**src/rtl/clk_en_sequencer.sv**
```systemverilog
// Sequences per-channel clock-forwarding enables: up in ascending order, down in descending order.
// Optional abort support is enabled by defining CLK_EN_SEQUENCER_ABORT_EN.
module clk_en_sequencer #(
  parameter int unsigned N     = 2,
  parameter int unsigned GAP_W = 8
) (
  input  logic             i_clk,
  input  logic             i_rst_n,
  input  logic             i_up,
  input  logic             i_down,
  input  logic [N-1:0]     i_mask,
  input  logic [GAP_W-1:0] i_gap,
`ifdef CLK_EN_SEQUENCER_ABORT_EN
  input  logic             i_abort,
  output logic             o_aborted,
`endif
  output logic [N-1:0]     o_en,
  output logic             o_busy,
  output logic             o_done,
  output logic             o_all_on
);

  typedef enum logic [1:0] {S_IDLE, S_STEP, S_WAIT, S_FIN} state_e;

  state_e           state_q, state_d;
  logic             down_q, down_d;
  logic [N-1:0]     mask_q, mask_d;
  logic [GAP_W-1:0] gap_q, gap_d;
  logic [GAP_W-1:0] cnt_q, cnt_d;
  logic [N-1:0]     en_q, en_d;
  logic             busy_q, busy_d;
  logic             done_q, done_d;
  logic             all_on_q, all_on_d;
  logic             aborted_q, aborted_d;
  logic [N-1:0]     pend_c, sel_c, rest_c;

  // State and output registers
  always_ff @(posedge i_clk or negedge i_rst_n) begin
    if (!i_rst_n) begin
      state_q   <= S_IDLE;
      down_q    <= 1'b0;
      mask_q    <= '0;
      gap_q     <= '0;
      cnt_q     <= '0;
      en_q      <= '0;
      busy_q    <= 1'b0;
      done_q    <= 1'b0;
      all_on_q  <= 1'b0;
      aborted_q <= 1'b0;
    end else begin
      state_q   <= state_d;
      down_q    <= down_d;
      mask_q    <= mask_d;
      gap_q     <= gap_d;
      cnt_q     <= cnt_d;
      en_q      <= en_d;
      busy_q    <= busy_d;
      done_q    <= done_d;
      all_on_q  <= all_on_d;
      aborted_q <= aborted_d;
    end
  end

  // Pending channels and the one to toggle next (lowest when going up, highest when going down)
  always_comb begin
    pend_c = down_q ? (mask_q & en_q) : (mask_q & ~en_q);
    sel_c  = '0;
    for (int i = 0; i < N; i++) begin
      if (pend_c[i] && (down_q || (sel_c == '0))) begin
        sel_c    = '0;
        sel_c[i] = 1'b1;
      end
    end
    rest_c = pend_c & ~sel_c;
  end

  // Next-state and output logic
  always_comb begin
    state_d   = state_q;
    down_d    = down_q;
    mask_d    = mask_q;
    gap_d     = gap_q;
    cnt_d     = cnt_q;
    en_d      = en_q;
    busy_d    = busy_q;
    done_d    = 1'b0;
    aborted_d = 1'b0;
    case (state_q)
      S_IDLE: begin
        if (i_up || i_down) begin
          down_d  = i_down;
          mask_d  = i_mask;
          gap_d   = i_gap;
          busy_d  = 1'b1;
          state_d = S_STEP;
        end
      end
      S_STEP: begin
        if (pend_c == '0) begin
          state_d = S_FIN;
        end else begin
          en_d = en_q ^ sel_c;
          if (rest_c == '0) begin
            state_d = S_FIN;
          end else if (gap_q != '0) begin
            cnt_d   = gap_q;
            state_d = S_WAIT;
          end
        end
      end
      S_WAIT: begin
        if (cnt_q <= GAP_W'(1)) begin
          state_d = S_STEP;
        end else begin
          cnt_d = cnt_q - GAP_W'(1);
        end
      end
      S_FIN: begin
        done_d  = 1'b1;
        busy_d  = 1'b0;
        state_d = S_IDLE;
      end
      default: state_d = S_IDLE;
    endcase
`ifdef CLK_EN_SEQUENCER_ABORT_EN
    // Abort beats a coincident toggle: enables stay frozen
    if (i_abort && ((state_q == S_STEP) || (state_q == S_WAIT))) begin
      state_d   = S_IDLE;
      en_d      = en_q;
      cnt_d     = cnt_q;
      busy_d    = 1'b0;
      aborted_d = 1'b1;
    end
`endif
    all_on_d = &en_d;
  end

  assign o_en     = en_q;
  assign o_busy   = busy_q;
  assign o_done   = done_q;
  assign o_all_on = all_on_q;
`ifdef CLK_EN_SEQUENCER_ABORT_EN
  assign o_aborted = aborted_q;
`endif

endmodule

```
**config.mk**
```make
export PLATFORM = ihp-sg13g2
export DESIGN_NAME = clk_en_sequencer
export DESIGN_NICKNAME = d
export VERILOG_FILES = /design/src/rtl/clk_en_sequencer.sv
export SDC_FILE = /design/constraint.sdc
export NUM_CORES = 1
export LEC_CHECK = 0
export ABC_AREA = 1
export CAP_MARGIN = 20
export CORE_UTILIZATION = 60
export DETAILED_ROUTE_END_ITERATION = 8
export DONT_BUFFER_PORTS = 1
export PLACE_DENSITY = 0.88
export SYNTH_ARGS = -nofsm -noshare
export SYNTH_HDL_FRONTEND = slang
export SYNTH_SLANG_ARGS = --single-unit
```
**constraint.sdc**
```tcl
create_clock -name i_clk -period 1.4 [get_ports i_clk]
set_input_delay 0.14 -clock i_clk [delete_from_list [all_inputs] [get_ports i_clk]]
set_output_delay 0.14 -clock i_clk [all_outputs]
set_load 0.05 [all_outputs]
```
# Yosys cells after proc, flatten, opt, wreduce, memory -nomap -nowiden

Cells that the tools add are included.

Register bits: 26
Bits of input ports: 14
Output and inout bits: 5

Add/sub/neg operators: 1
$lt $le $gt $ge: 1
Equal/unequal tests: 10
Muxes and demuxes: 19
Bitwise logic cells: 6
Reduce and logical (&&, ||, !) cells: 15

Operator list:

| operator                                                       | number |
|---|---|
| 2-to-1 mux 8 bit                                               | 4 |
| 2-to-1 mux 2 bit                                               | 9 |
| one-hot mux 8 bit (2 select lines)                             | 1 |
| != test 2 bit, second input constant                           | 6 |
| less-or-equal comparator 8 x 1 -> 1 bit, second input constant | 1 |
| zero test 2 bit                                                | 4 |
| one-hot mux 2 bit (4 select lines)                             | 1 |
| nonzero test 8 bit                                             | 1 |
| subtractor 8 x 1 -> 8 bit, second input constant               | 1 |
| AND 2 bit                                                      | 3 |
| AND reduction 2 bit                                            | 3 |
| AND reduction 5 bit                                            | 1 |
| == test 2 bit, second input constant                           | 2 |
| != test 4 bit, second input constant                           | 1 |
| NOT 2 bit                                                      | 2 |
| nonzero test 2 bit                                             | 2 |
| 2-to-1 mux 1 bit                                               | 3 |
| AND reduction 3 bit                                            | 1 |
| == test 2 x 1 -> 1 bit, second input constant                  | 1 |
| logical OR 1 bit                                               | 2 |
| one-hot mux 1 bit (2 select lines)                             | 1 |
| bitwise XOR 2 bit                                              | 1 |
| logical AND 1 bit                                              | 1 |

# Depth between registers and ports, before layout

Gate-level depths: netlist of the first run.

Word-level depth: 14
Gate-level depth with buffers: 9
Depth with buffers taken out: 9

# Worst setup path before layout of the first run

Ideal clock, no wire load.

Kind: register to register
Start point: register en_q[0], in the netlist o_en[0]
End point: register cnt_q[7]
Arrival time: 1.008 ns
Data required time: 1.280 ns
Path slack: 0.272 ns
Stages on the path, launching flop included: 8
Cells stage by stage: dfrbpq_1 nor2_1 nor3_1 nand2_1 a21oi_2 nand2_2 nand2_1 nand2_1

Cells in the longest elaborated chain, start to end: 13

RTL lines:

| element                           | line | source |
|---|---|---|
| from (decl)                       | 30   | `logic [N-1:0] en_q, en_d;` |
| from (signal assigned)            | 56   | `en_q <= en_d;` |
| NOT 2 bit                         | 66   | `pend_c = down_q ? (mask_q & en_q) : (mask_q & ~en_q);` |
| AND 2 bit                         | 66   |  |
| 2-to-1 mux 2 bit (*)              | 66   |  |
| 2-to-1 mux 1 bit                  | 69   | `if (pend_c[i] && (down_q \|\| (sel_c == '0))) begin` |
| zero test 2 bit                   | 69   |  |
| logical OR 1 bit                  | 69   |  |
| logical AND 1 bit                 | 69   |  |
| 2-to-1 mux 2 bit                  | 69   |  |
| NOT 2 bit                         | 74   | `rest_c = pend_c & ~sel_c;` |
| AND 2 bit                         | 74   |  |
| zero test 2 bit                   | 103  | `if (rest_c == '0) begin` |
| != test 2 bit (no line)           | --   |  |
| AND reduction 5 bit (no line) (*) | --   |  |
| to (signal assigned)              | 55   | `cnt_q <= cnt_d;` |
| to (decl)                         | 29   | `logic [GAP_W-1:0] cnt_q, cnt_d;` |

Mark *: on every way between the ends. The rest lies on a longest branch, timed or not.
A chain may end at the register's enable or synchronous reset.

# Worst setup path after layout of the first run

Start point: register down_q
End point: register cnt_q[1]

Cells in the longest elaborated chain, start to end: 11

RTL lines:

| element                           | line | source |
|---|---|---|
| from (decl)                       | 26   | `logic down_q, down_d;` |
| from (signal assigned)            | 52   | `down_q <= down_d;` |
| 2-to-1 mux 2 bit                  | 66   |  |
| 2-to-1 mux 1 bit                  | 69   |  |
| zero test 2 bit                   | 69   |  |
| logical OR 1 bit                  | 69   |  |
| logical AND 1 bit                 | 69   |  |
| 2-to-1 mux 2 bit                  | 69   |  |
| NOT 2 bit                         | 74   |  |
| AND 2 bit                         | 74   |  |
| zero test 2 bit                   | 103  |  |
| != test 2 bit (no line)           | --   |  |
| AND reduction 5 bit (no line) (*) | --   |  |

Marks and branches as above.

==> metrics.sh, run 1 <==
WL_UM=4134
RUN_STATUS='complete, no violations'
FINISH.NET_COUNT=195
DETAILEDPLACE.WORSTSLACK_PS=232.4
VIAS_PER_CELL=6.232
PIN_COUNT=19
FINALSETUPVIOLCOUNT=0
STARTPOINT='down_q'
DRV_FANOUT=0
CTS_MAX_LEVEL=2
TNS_SETUP_PS=0
YOSYSSEQAREASHARE_PCT=50.83
DRV_CAP=0
ANTENNA_FOUND_INITIAL=0
DRIVE_ABOVE_1_SHARE_PCT=11.05
CLOCK_LATENCY_PS=210
CLOCKPOWERSHARE_PCT=19.0
GR-USAGE-ALL-LAYERS_PCT=6.476
WL_METAL2_UM=2264
SYN-CELL-AREA_SQ_MM=0.002506
NETLIST.TOP_CELL.BY_AREA='dfrbpq_1'
GR-TOTAL-OVERFLOW=0
GLOBAL_ROUTE_WIRE_LENGTH_BEFORE_REPAIR_UM=6674
SEQPWRFRAC_PCT=80.8
END_KIND='register'
YS.WARNINGS.COUNT=1
FIN_CRIT_SH_PCT=85.63
POST-ROUTE-UTIL_PCT=67.02
WORST_PATH_MOST_REPEATED_CELL='nand2_1'
INSERTEDDIODECOUNT=0
YOSYS.CELL_COUNT.TOP_TYPE='nand2_1'
NETSWITCHINGFRACTION_PCT=12.55
DRC=0
FMAXACHIEVABLE_MHz=834.1
SYN-NUM-NETS=183
CTS_HOLD_BUFFERS=0
CTS_TREE='built'
SYN_AVG_CELL_AREA_SQ_UM=14.83
YOSYS_REGISTER_BITS=26
PLACE.GP.CONGESTION=0.4908
PLACEMENT.IO_BUFFERS=0
DIE-AREA_SQ_MM=0.009925
VIAS=1128
MIN_PERIOD_PS=1199
RELSLEWSLACK_PCT=84.62
GRT_MAX_DEGREE=27
SYNTH_TOP_CELLS_BY_COUNT='nand2_1, dfrbpq_1, nor2_1'
CLOCKBUFFERDEPTH=2
FP.COREAREA_SQ_MM=0.003890
FINAL-MAX-SLEW-VIOLATION-COUNT=0
FINAL-HOLD-VIOLATION-COUNT=0
POWER_FRAC_COMB_PCT=0.2
SETUP.WORST_PATH.CLASS='reg -> reg'
POWER.STATIC_LEAKAGE_nW=93.56
CTS_RESIZED=0
DATA_REQUIRED_TIME_AT_THE_WORST_ENDPOINT_PS=1490
TIMING.HOLD.WORST.CLASS='in -> async'
DETAILEDROUTE.FIRSTITERATIONVIOLATIONS=132
AREA_GROWTH_SYN_TO_LAYOUT_PCT=4.055
CTS.REPAIR_TIMING.SETUP_BUFFER_COUNT=0
POWERDENSITY_mW_PER_MM2=445.4
PLACE.DETAILED.HPWL_UM=3200
SYNTH_TOP_CELL_AREA_SHARE_PCT=50.83
METAL4_WIRELENGTH_UM=308
DIE-HEIGHT_UM=99.63
TAP_CELLS=0
CELL_INTERNAL_PWR_W=0.001016
FINAL.SETUP_SKEW_PS=3.592
START_UTIL_PCT=64.41
FLOORPLAN.ROWS=16
TIMING.FINAL.WS_SETUP_PS=201.1
CLOCK-ROOT-BUFFER='buf_2'
CRIT_PATH_CELL_TRACE='inv_2 > nor2_1 > nor3_1 > nand2_1 > a21oi_2 > buf_1 > nand3_1 > nand2_1'
REG_TO_REG_START='down_q'
SYNTHCELLS=169
LENGTH_OF_ROUTED_METAL3_WIRING_UM=1561
CLK_PIN_SLEW_WORST_PATHS_PS=70
RSZ0062_AT_GRT='no'
WORST_PATH_MAX_DELAY_CELL='dfrbpq_1'
VIA_COUNT_OF_THE_FIRST_GLOBAL_ROUTING_PASS=1115
DRT-WIRELENGTH-PER-CELL_UM=22.84
WORST_ENDPOINT_DATA_ARRIVAL_TIME_PS=1290
CRITICAL_PATH.MAX_FANOUT=8
DIE-WIDTH_UM=99.63
CTS.SINK_COUNT=26
DRTANTENNAVIOLNETS=0
IR_DROP_mV=6.288
P_SWITCHING_W=0.0001457
YS.FLOP_TYPE='dfrbpq_1'
SYNTH.DISTINCT_CELLS=24
DRT_PASS1_ITERATIONS=4
CTS-BUFFERS-INSERTED=5
CP-START-KIND='register'
NETLIST_TOP_CELLS_AREA='dfrbpq_1, nand2_1, nor2_1'
WORST_SLEW_PIN_SLEW_PS=385.6
TOTALPOWERFINAL_W=0.001161
MAX_STAGE_DELAY_PS=230
-- flip-flops by register name (all words and copies together) (netlist names) --
register,flops
cnt_q,8
gap_q,8
mask_q,2
o_en,2
state_q,2
down_q,1
o_all_on,1
o_busy,1
o_done,1
-- power by group through the flow --
stage / Sequential, W / Combinational [W] / Clock, W
4_1_cts: 0.000938 / 0.0000000166 / 0.000225
5_1_grt: 0.000935 / 0.00000315 / 0.000250
3_3_place_gp: 0.000956 / 0.0000000166 / 0
3_5_place_dp: 0.000956 / 0.0000000166 / 0
6_report: 0.000938 / 0.00000276 / 0.000221
2_1_floorplan: 0.000956 / 0.0000000162 / 0
-- layout make-up --
| class | instances | area, sq um |
|---|---|---|
| repair buffers | 8 | 67.13 |
| clock inverters | 2 | 10.89 |
| clock buffers | 5 | 45.36 |
| fillers | 194 | 1283 |
| flip-flops and latches | 26 | 1274 |
| multi-input cells | 117 | 1067 |
| inverters | 23 | 143.3 |
-- kinds of logic (layout without fill, tap and decap cells) --
family	Yosys count	count (layout)	synth area share, %
multiplexers	5	5	3.621
flip-flops	26	26	50.83
buffers and inverters	26	38	6.590
AND/OR/NAND/NOR	85	85	28.02
XOR/XNOR	3	3	1.738
AO/OA/AOI/OAI	24	24	9.193
-- worst max-delay path: cells and delay by family (launching register included) --
kind	cells	cell delay [ps]
simple gates	5	500
compound gates	1	110
flops	1	230
buf+inv	2	230
-- routing by layer --
metal | GRT usage, % | share of wire, % | up-vias
Metal5 | 0 | 0 | -
Metal1 | - | - | 581
Metal4 | 0.8012 | 7.5 | 0
Metal2 | 17.98 | 55 | 490
Metal3 | 8.441 | 38 | 57
-- cell usage in the layout (no fill, tap or decap) --
cell type / netlist / final
inv_1: 19 / 21
nand3_1: 13 / 13
nand2_2: 5 / 5
nor2_1: 24 / 24
o21ai_1: 9 / 9
a21oi_1: 11 / 11
dfrbpq_1: 26 / 26
a21o_1: 1 / 1
xnor2_1: 2 / 2
a22oi_1: 2 / 2
nor3_2: 1 / 1
nor2b_1: 1 / 1
inv_8: 1 / 1
nand2_1: 31 / 31
dlygate4sd3_1: 0 / 1
or3_1: 1 / 1
mux2_1: 5 / 5
inv_2: 3 / 3
xor2_1: 1 / 1
nor2_2: 4 / 4
buf_2: 0 / 5
nor3_1: 2 / 2
buf_1: 3 / 7
nand3b_1: 1 / 1
a21oi_2: 1 / 1
nand2b_1: 2 / 2
-- metrics by stage --
stage / std cells / hold WS [ps] / area [sq um]
after floorplan: 169 / 237.0 / 2506
after global placement: 173 / 245.7 / 2535
after detailed placement: 173 / 245.5 / 2535
after CTS: 180 / 23.49 / 2591
after global routing: 181 / 7.421 / 2607
final: 181 / 26.85 / 2607
-- path summary, 6_finish.rpt --
check                             to  slack (ps)  cells after the start
max                         cnt_q[1]         200                      8
min                         gap_q[7]          30                      0
max reg2reg                 cnt_q[1]         200                      8
min reg2reg                 cnt_q[7]         300                      2
max in group asynchronous   o_all_on         910                      1
min in group i_clk         mask_q[0]          40                      2
(Power assumes the default switching activity.)
==> run 2: changes to the inputs <==
--- a/config.mk
+++ b/config.mk
@@ -5,11 +5,11 @@
 export SDC_FILE = /design/constraint.sdc
 export NUM_CORES = 1
 export LEC_CHECK = 0
-export ABC_AREA = 1
 export CAP_MARGIN = 20
 export CORE_UTILIZATION = 60
 export DETAILED_ROUTE_END_ITERATION = 8
 export DONT_BUFFER_PORTS = 1
+export GPL_ROUTABILITY_DRIVEN = 0
 export PLACE_DENSITY = 0.88
 export SYNTH_ARGS = -nofsm -noshare
 export SYNTH_HDL_FRONTEND = slang
==> run 2 against run 1 <==
Against the previous run:
- area after synthesis down 4.2%
- sequential share of layout area is 2.7 points higher
- hold slack better by 11 ps
- synthesized cell count fell by 21%
- sequential cell count stayed put
- sequential power grew 95%
- count of clock-buffer cells in the layout stayed put
- power is 150% higher
- worst setup slack gained 19 ps
- die area shrank 2.7%
==> metrics.sh, run 2 <==
NETLIST_TOP_CELLS_AREA='dfrbpq_1, mux2_1, o21ai_1'  # was dfrbpq_1, nand2_1, nor2_1
R2R_CELLS=4  # was 8
DRV_FANOUT=0  # unchanged
END_KIND='register'  # unchanged
CRIT_END='gap_q[3]'  # was cnt_q[1]
IR_DROP_mV=5.181  # was 6.288 mV
DRT-WIRELENGTH-PER-CELL_UM=25.29  # was 22.84 um
DIE-HEIGHT_UM=98.25  # was 99.63 um
VIAS_PER_CELL=6.902  # was 6.232
TIMING.FINAL.WS_SETUP_PS=220.4  # was 201.1 ps
FLOORPLAN.ROWS=16  # unchanged
SETUP.WORST_PATH.CLASS='reg -> reg'  # unchanged
FINAL-MAX-SLEW-VIOLATION-COUNT=0  # unchanged
DRIVE_ABOVE_1_SHARE_PCT=9.091  # was 11.05%
SYN_AVG_CELL_AREA_SQ_UM=17.91  # was 14.83 sq um
FINAL-HOLD-VIOLATION-COUNT=0  # unchanged
YS.FLOP_TYPE='dfrbpq_1'  # unchanged
START_UTIL_PCT=63.12  # was 64.41%
DRV_CAP=0  # unchanged
POWERDENSITY_mW_PER_MM2=1175  # was 445.4 mW/mm^2
TNS_SETUP_PS=0  # unchanged
YOSYSSEQAREASHARE_PCT=53.06  # was 50.83%
INSERTEDDIODECOUNT=0  # unchanged
CTS_TREE='built'  # unchanged
SYNTH_TOP_CELL_AREA_SHARE_PCT=53.06  # was 50.83%
RSZ0062_AT_GRT='no'  # unchanged
WORST_HOLD_SLACK_PS=37.70  # was 26.85 ps
DIE-WIDTH_UM=98.25  # was 99.63 um
CRIT_PATH_CELL_TRACE='nor2_1 > nor2b_1 > buf_1 > mux2_1'  # was inv_2 > nor2_1 > nor3_1 > nand2_1 > a21oi_2 > buf_1 > nand3_1 > nand2_1
GLOBAL_ROUTE_WIRE_LENGTH_BEFORE_REPAIR_UM=5896  # was 6674 um
LARGESTREGISTERS='cnt_q x8, gap_q x8'  # unchanged
FIN_CRIT_SH_PCT=84.26  # was 85.63%
NETSWITCHINGFRACTION_PCT=31.11  # was 12.55%
METAL4_WIRELENGTH_UM=157  # was 308 um
POWER.STATIC_LEAKAGE_nW=97.06  # was 93.56 nW
CLK_PIN_SLEW_WORST_PATHS_PS=70  # about the same
CTS_MAX_LEVEL=2  # unchanged
CTS.REPAIR_TIMING.SETUP_BUFFER_COUNT=0  # unchanged
LAYOUT_COMMONEST_CELL='dfrbpq_1'  # was nand2_1
CTS_HOLD_BUFFERS=0  # unchanged
WORST_PATH_MAX_DELAY_CELL='dfrbpq_1'  # unchanged
AREA_GROWTH_SYN_TO_LAYOUT_PCT=2.872  # was 4.055%
P_SWITCHING_W=0.0009031  # was 0.0001457 W
RELSLEWSLACK_PCT=86.43  # was 84.62%
NETLIST.TOP_CELL.BY_AREA='dfrbpq_1'  # unchanged
FINALSETUPVIOLCOUNT=0  # unchanged
ANTENNA_FOUND_INITIAL=0  # unchanged
POWER_FRAC_COMB_PCT=29.7  # was 0.2%
STARTPOINT='state_q[0]'  # was down_q
PLACEMENT.IO_BUFFERS=0  # unchanged
N_FILL_CELL=180  # was 194
FINAL_CELL_MIX='dfrbpq_1, o21ai_1, a21oi_1'  # was nand2_1, dfrbpq_1, nor2_1
DRT_PASS1_ITERATIONS=4  # unchanged
DETAILEDPLACE.WORSTSLACK_PS=250.8  # was 232.4 ps
YOSYS.CELL_COUNT.TOP_TYPE='dfrbpq_1'  # was nand2_1
CLOCK_LATENCY_PS=190  # was 210 ps
DATA_REQUIRED_TIME_AT_THE_WORST_ENDPOINT_PS=1480  # was 1490 ps
GR-USAGE-ALL-LAYERS_PCT=5.746  # was 6.476%
WORST_ENDPOINT_DATA_ARRIVAL_TIME_PS=1260  # was 1290 ps
GRT_MAX_DEGREE=27  # unchanged
RUN_STATUS='complete, no violations'  # unchanged
TAP_CELLS=0  # unchanged
REG_TO_REG_START='state_q[0]'  # was down_q
SYNTHCELLS=134  # was 169
TIMING.HOLD.WORST.CLASS='in -> async'  # unchanged
WORST_R2R_ENDPOINT='gap_q[3]'  # was cnt_q[1]
SYN-CELL-AREA_SQ_MM=0.002400  # was 0.002506 sq mm
CLOCK-ROOT-BUFFER='buf_2'  # unchanged
CLOCKBUFFERDEPTH=2  # unchanged
DRTANTENNAVIOLNETS=0  # unchanged
FINISH.NET_COUNT=157  # was 195
SYNTH.DISTINCT_CELLS=27  # was 24
MIN_PERIOD_PS=1180  # was 1199 ps
RRSETUPSLACK_PS=220  # was 200 ps
DRC=0  # unchanged
YOSYS_REGISTER_BITS=26  # unchanged
YS.WARNINGS.COUNT=1  # unchanged
WORST_SLEW_PIN_SLEW_PS=340.2  # was 385.6 ps
SEQPWRFRAC_PCT=63.0  # was 80.8%
FINAL.SETUP_SKEW_PS=5.737  # was 3.592 ps
SYNTH_TOP_CELLS_BY_COUNT='dfrbpq_1, o21ai_1, a21oi_1'  # was nand2_1, dfrbpq_1, nor2_1
CELL_INTERNAL_PWR_W=0.001999  # was 0.001016 W
CRITICAL_PATH.MAX_FANOUT=8  # unchanged
WL_METAL2_UM=1915  # was 2264 um
PLACE.DETAILED.HPWL_UM=2858  # was 3200 um
WL_UM=3617  # was 4134 um
LENGTH_OF_ROUTED_METAL3_WIRING_UM=1544  # was 1561 um
CTS_RESIZED=0  # unchanged
DETAILEDROUTE.FIRSTITERATIONVIOLATIONS=69  # was 132
TOTALPOWERFINAL_W=0.002902  # was 0.001161 W
CTS-BUFFERS-INSERTED=5  # unchanged
VIA_COUNT_OF_THE_FIRST_GLOBAL_ROUTING_PASS=976  # was 1115
CTS.SINK_COUNT=26  # unchanged
CP-START-KIND='register'  # unchanged
CLOCKPOWERSHARE_PCT=7.3  # was 19.0%
FP.COREAREA_SQ_MM=0.003803  # was 0.003890 sq mm
FMAXACHIEVABLE_MHz=847.7  # was 834.1 MHz
MAX_STAGE_DELAY_PS=240  # was 230 ps
DIE-AREA_SQ_MM=0.009653  # was 0.009925 sq mm
PIN_COUNT=19  # unchanged
SYN-NUM-NETS=148  # was 183
VIAS=987  # was 1128
GR-TOTAL-OVERFLOW=0  # unchanged
run 2: changes by cell type after synthesis, moves of 3 or more:
cell,previous run,this run
and2_1,0,5
inv_1,19,3
inv_2,3,0
mux2_1,5,12
nand2_1,31,12
nand2_2,5,1
nand3_1,13,3
nand4_1,0,3
nor2_1,24,10
nor2_2,4,0
nor4_2,0,3
o21ai_1,9,20
run 2: cells by family after synthesis:
kind of cell           count (synthesis)  synth area share, %
buffers and inverters                  7                1.965
AO/OA/AOI/OAI                         38                15.19
AND/OR/NAND/NOR                       51                20.71
multiplexers                          12                9.070
flip-flops                            26                53.06
run 2: worst max-delay path: cells and delay by family (launching register included):
family | cells | cell delay, ps
and+or+nand+nor | 2 | 390
buffers and inverters | 1 | 240
muxes | 1 | 200
DFF | 1 | 240
run 2: area by class of cell:
class                           instances  area, sq um  area share (%)
Sequential cell                        26         1274           51.58
Timing Repair Buffer                    6        43.55           1.763
Clock inverter                          2        10.89          0.4409
Inverter                                3        16.33          0.6613
Clock buffer                            5        45.36           1.837
Multi-Input combinational cell        101         1080           43.72
run 2: how the worst min path moves through the flow:
stage | start | end | slack [ps] | cells after the start
2_1_floorplan | i_rst_n | cnt_q[0] | 240 | 0
6_report | i_rst_n | gap_q[1] | 40 | 0
4_1_cts | i_rst_n | cnt_q[4] | 40 | 0
3_5_place_dp | i_rst_n | gap_q[5] | 250 | 0
5_1_grt | i_rst_n | cnt_q[4] | 7 | 0
3_3_place_gp | i_rst_n | gap_q[3] | 250 | 0
run 2: power by group through the flow:
stage          registers, W  logic [W]  clock network [W]
2_1_floorplan       0.00182   0.000670                  0
3_3_place_gp        0.00182   0.000827                  0
3_5_place_dp        0.00185   0.000853                  0
4_1_cts             0.00183   0.000857           0.000220
5_1_grt             0.00187   0.000955           0.000249
6_report            0.00183   0.000863           0.000212
run 2: metrics by stage:
stage | util, % | area (sq um) | std cells
2_1_floorplan | - | 2400 | 134
5_1_grt | 64.93 | 2469 | 143
6_report | 64.93 | 2469 | 143
4_1_cts | 64.93 | 2469 | 143
3_5_place_dp | 63.45 | 2413 | 136
3_3_place_gp | 63.45 | 2413 | 136
run 2: routing by layer:
metal   global-route usage, %  vias up  share of wire (%)
Metal1                      -      515                  -
Metal2                  14.83      436                 53
Metal3                  8.781       36                 43
Metal4                 0.1556        0                4.3
Metal5                      0        -                  0
==> run 3: changes to the inputs <==
--- a/config.mk
+++ b/config.mk
@@ -6,11 +6,11 @@
 export NUM_CORES = 1
 export LEC_CHECK = 0
 export CAP_MARGIN = 20
-export CORE_UTILIZATION = 60
+export CORE_UTILIZATION = 55
 export DETAILED_ROUTE_END_ITERATION = 8
 export DONT_BUFFER_PORTS = 1
 export GPL_ROUTABILITY_DRIVEN = 0
-export PLACE_DENSITY = 0.88
+export PLACE_DENSITY = 0.85
 export SYNTH_ARGS = -nofsm -noshare
 export SYNTH_HDL_FRONTEND = slang
 export SYNTH_SLANG_ARGS = --single-unit
==> constraint.sdc (replaced) <==
create_clock -name i_clk -period 0.95 [get_ports i_clk]
set_input_delay 0.095 -clock i_clk [delete_from_list [all_inputs] [get_ports i_clk]]
set_output_delay 0.095 -clock i_clk [all_outputs]
set_load 0.05 [all_outputs]
==> run 3 against run 2 <==
Against the previous run:
- the flow now finishes with violations (setup timing)
- critical endpoint is now cnt_q[6]
- hold slack got worse by 19 ps
- final cell count grew 30%
- via count grew 30%
- global-route usage up 0.79 points
- first-iteration DRC count grew to 2.8 times the previous value
- die area grew 5.8%
- fmax grew 18%
- combinational power rose by 120%
- highest routed layer unchanged
- largest cell class unchanged
==> metrics.sh, run 3 (synthesis results as in run 2) <==
VIAS=1288  # was 987
TIMING.FINAL.WS_SETUP_PS=-52.35  # was 220.4 ps
DRT_PASS1_ITERATIONS=4  # unchanged
FINISH.NET_COUNT=200  # was 157
N_FILL_CELL=163  # was 180
PLACEMENT.IO_BUFFERS=0  # unchanged
TIMING.HOLD.WORST.CLASS='in -> reg'  # was in -> async
METAL4_WIRELENGTH_UM=542  # was 157 um
VIA_COUNT_OF_THE_FIRST_GLOBAL_ROUTING_PASS=1193  # was 976
LARGESTREGISTERS='cnt_q x8, gap_q x8'  # unchanged
DIE-HEIGHT_UM=101.1  # was 98.25 um
LENGTH_OF_ROUTED_METAL3_WIRING_UM=1871  # was 1544 um
CTS_MAX_LEVEL=2  # unchanged
CTS-BUFFERS-INSERTED=5  # unchanged
SETUP.WORST_PATH.CLASS='reg -> reg'  # unchanged
DIE-AREA_SQ_MM=0.01021  # was 0.009653 sq mm
GRT_MAX_DEGREE=22  # was 27
FINALSETUPVIOLCOUNT=8  # was 0
FAILED_CHECKS='setup timing'
AREA_GROWTH_SYN_TO_LAYOUT_PCT=23.43  # was 2.872%
CLOCKBUFFERDEPTH=2  # unchanged
FIN_CRIT_SH_PCT=105.5  # was 84.26%
RELSLEWSLACK_PCT=90.13  # was 86.43%
FINAL-SEQ-AREA_SQ_MM=0.001292  # was 0.001274 sq mm
START_UTIL_PCT=56.81  # was 63.12%
RUN_STATUS='finished, violations left'  # was complete, no violations
INSERTEDDIODECOUNT=0  # unchanged
GR-USAGE-ALL-LAYERS_PCT=6.540  # was 5.746%
RSZ0062_AT_GRT='yes'  # was no
POWERDENSITY_mW_PER_MM2=1650  # was 1175 mW/mm^2
DIE-WIDTH_UM=101.1  # was 98.25 um
GLOBAL_ROUTE_WIRE_LENGTH_BEFORE_REPAIR_UM=7444  # was 5896 um
CLK_PIN_SLEW_WORST_PATHS_PS=70  # about the same
END_KIND='register'  # unchanged
FLOORPLAN.ROWS=17  # was 16
GR-TOTAL-OVERFLOW=0  # unchanged
PIN_COUNT=19  # unchanged
DRV_CAP=0  # unchanged
VIAS_PER_CELL=6.925  # was 6.902
FMAXACHIEVABLE_MHz=997.7  # was 847.7 MHz
CRITICAL_PATH.MAX_FANOUT=4  # was 8
POWER.STATIC_LEAKAGE_nW=104.7  # was 97.06 nW
DRTANTENNAVIOLNETS=0  # unchanged
IR_DROP_mV=10.92  # was 5.181 mV
CTS.SINK_COUNT=26  # unchanged
FINAL_CELL_MIX='buf_1, o21ai_1, dfrbpq_1'  # was dfrbpq_1, o21ai_1, a21oi_1
FINAL-HOLD-VIOLATION-COUNT=0  # unchanged
FP.COREAREA_SQ_MM=0.004226  # was 0.003803 sq mm
DRIVE_ABOVE_1_SHARE_PCT=23.12  # was 9.091%
PLACE.DETAILED.HPWL_UM=3258  # was 2858 um
CTS_TREE='built'  # unchanged
CLOCK-ROOT-BUFFER='buf_2'  # unchanged
TNS_SETUP_PS=-211.8  # was 0 ps
MIN_PERIOD_PS=1002  # was 1180 ps
DRT-WIRELENGTH-PER-CELL_UM=27.52  # was 25.29 um
TAP_CELLS=0  # unchanged
WORST_HOLD_SLACK_PS=18.94  # was 37.70 ps
COMBINED_AREA_OF_THE_MULTI_INPUT_LOGIC_CELLS_SQ_MM=0.001125  # was 0.001080 sq mm
WL_METAL2_UM=2705  # was 1915 um
LAYOUT_COMMONEST_CELL='buf_1'  # was dfrbpq_1
DRC=0  # unchanged
CLOCK_LATENCY_PS=200  # was 190 ps
DRV_FANOUT=0  # unchanged
DATA_REQUIRED_TIME_AT_THE_WORST_ENDPOINT_PS=1050  # was 1480 ps
WORST_SLEW_PIN_SLEW_PS=247.6  # was 340.2 ps
ANTENNA_FOUND_INITIAL=0  # unchanged
WL_UM=5119  # was 3617 um
FINAL-MAX-SLEW-VIOLATION-COUNT=0  # unchanged
DETAILEDROUTE.FIRSTITERATIONVIOLATIONS=194  # was 69
CP-START-KIND='register'  # unchanged
FINAL.SETUP_SKEW_PS=6.930  # was 5.737 ps
WORST_ENDPOINT_DATA_ARRIVAL_TIME_PS=1100  # was 1260 ps
run 3: per-layer routing:
layer	global-route usage [%]	share of wire, %	vias to the layer above
Metal2	18.01	53	587
Metal5	0	0	-
Metal1	-	-	607
Metal4	0.3308	11	0
Metal3	9.125	37	94
run 3: cell type report:
type / count / share of cell area (%)
multi-input cells: 101 / 37.97
flip-flops and latches: 26 / 43.60
inverters: 3 / 0.5511
repair buffers: 49 / 15.98
clock buffers: 5 / 1.531
clock inverters: 2 / 0.3674
run 3: critical path, stage by stage, from the launching register on:
cell and delay [ps]:
dfrbpq_2 220, or4_1 250, buf_1 100, nor3_2 90
o21ai_1 80, o21ai_1 90, o21ai_1 60
run 3: path summary, 6_finish.rpt:
kind | from | end | slack (ps) | depth (start not counted)
max | cnt_q[3] | cnt_q[6] | -50 | 6
min | i_gap[6] | gap_q[6] | 20 | 1
max reg2reg | cnt_q[3] | cnt_q[6] | -50 | 6
min reg2reg | o_busy | o_busy | 330 | 1
max in group asynchronous | i_rst_n | cnt_q[7] | 220 | 2
min in group asynchronous | i_rst_n | cnt_q[1] | 500 | 1
run 3: report_power, final:
| group | switching (W) | internal (W) |
|---|---|---|
| logic | 0.00102 | 0.000879 |
| clock network | 0.000217 | 0.000112 |
| registers | 0.000387 | 0.00227 |
run 3: stage by stage:
stage | cell area [sq um] | utilization (%) | cells | setup slack [ps] | power [W]
finish | 2963 | 70.12 | 186 | -52.35 | 0.004890
CTS | 2732 | 64.66 | 169 | -15.45 | 0.004619
floorplan | 2404 | - | 134 | 26.15 | 0.003674
global route | 2963 | 70.12 | 186 | -122.6 | 0.005170
global placement | 2611 | 61.79 | 159 | -19.59 | 0.004127
detailed placement | 2611 | 61.79 | 159 | -57.35 | 0.004232
run 3: timing repair:
action                                  CTS  global route
gates resized for setup                   7            16
setup buffers                             1             8
hold endpoints to repair                 21             7
endpoints found under the setup margin    9            19
pin swaps                                13            16
hold buffers                              2             7
cloned                                    0             0
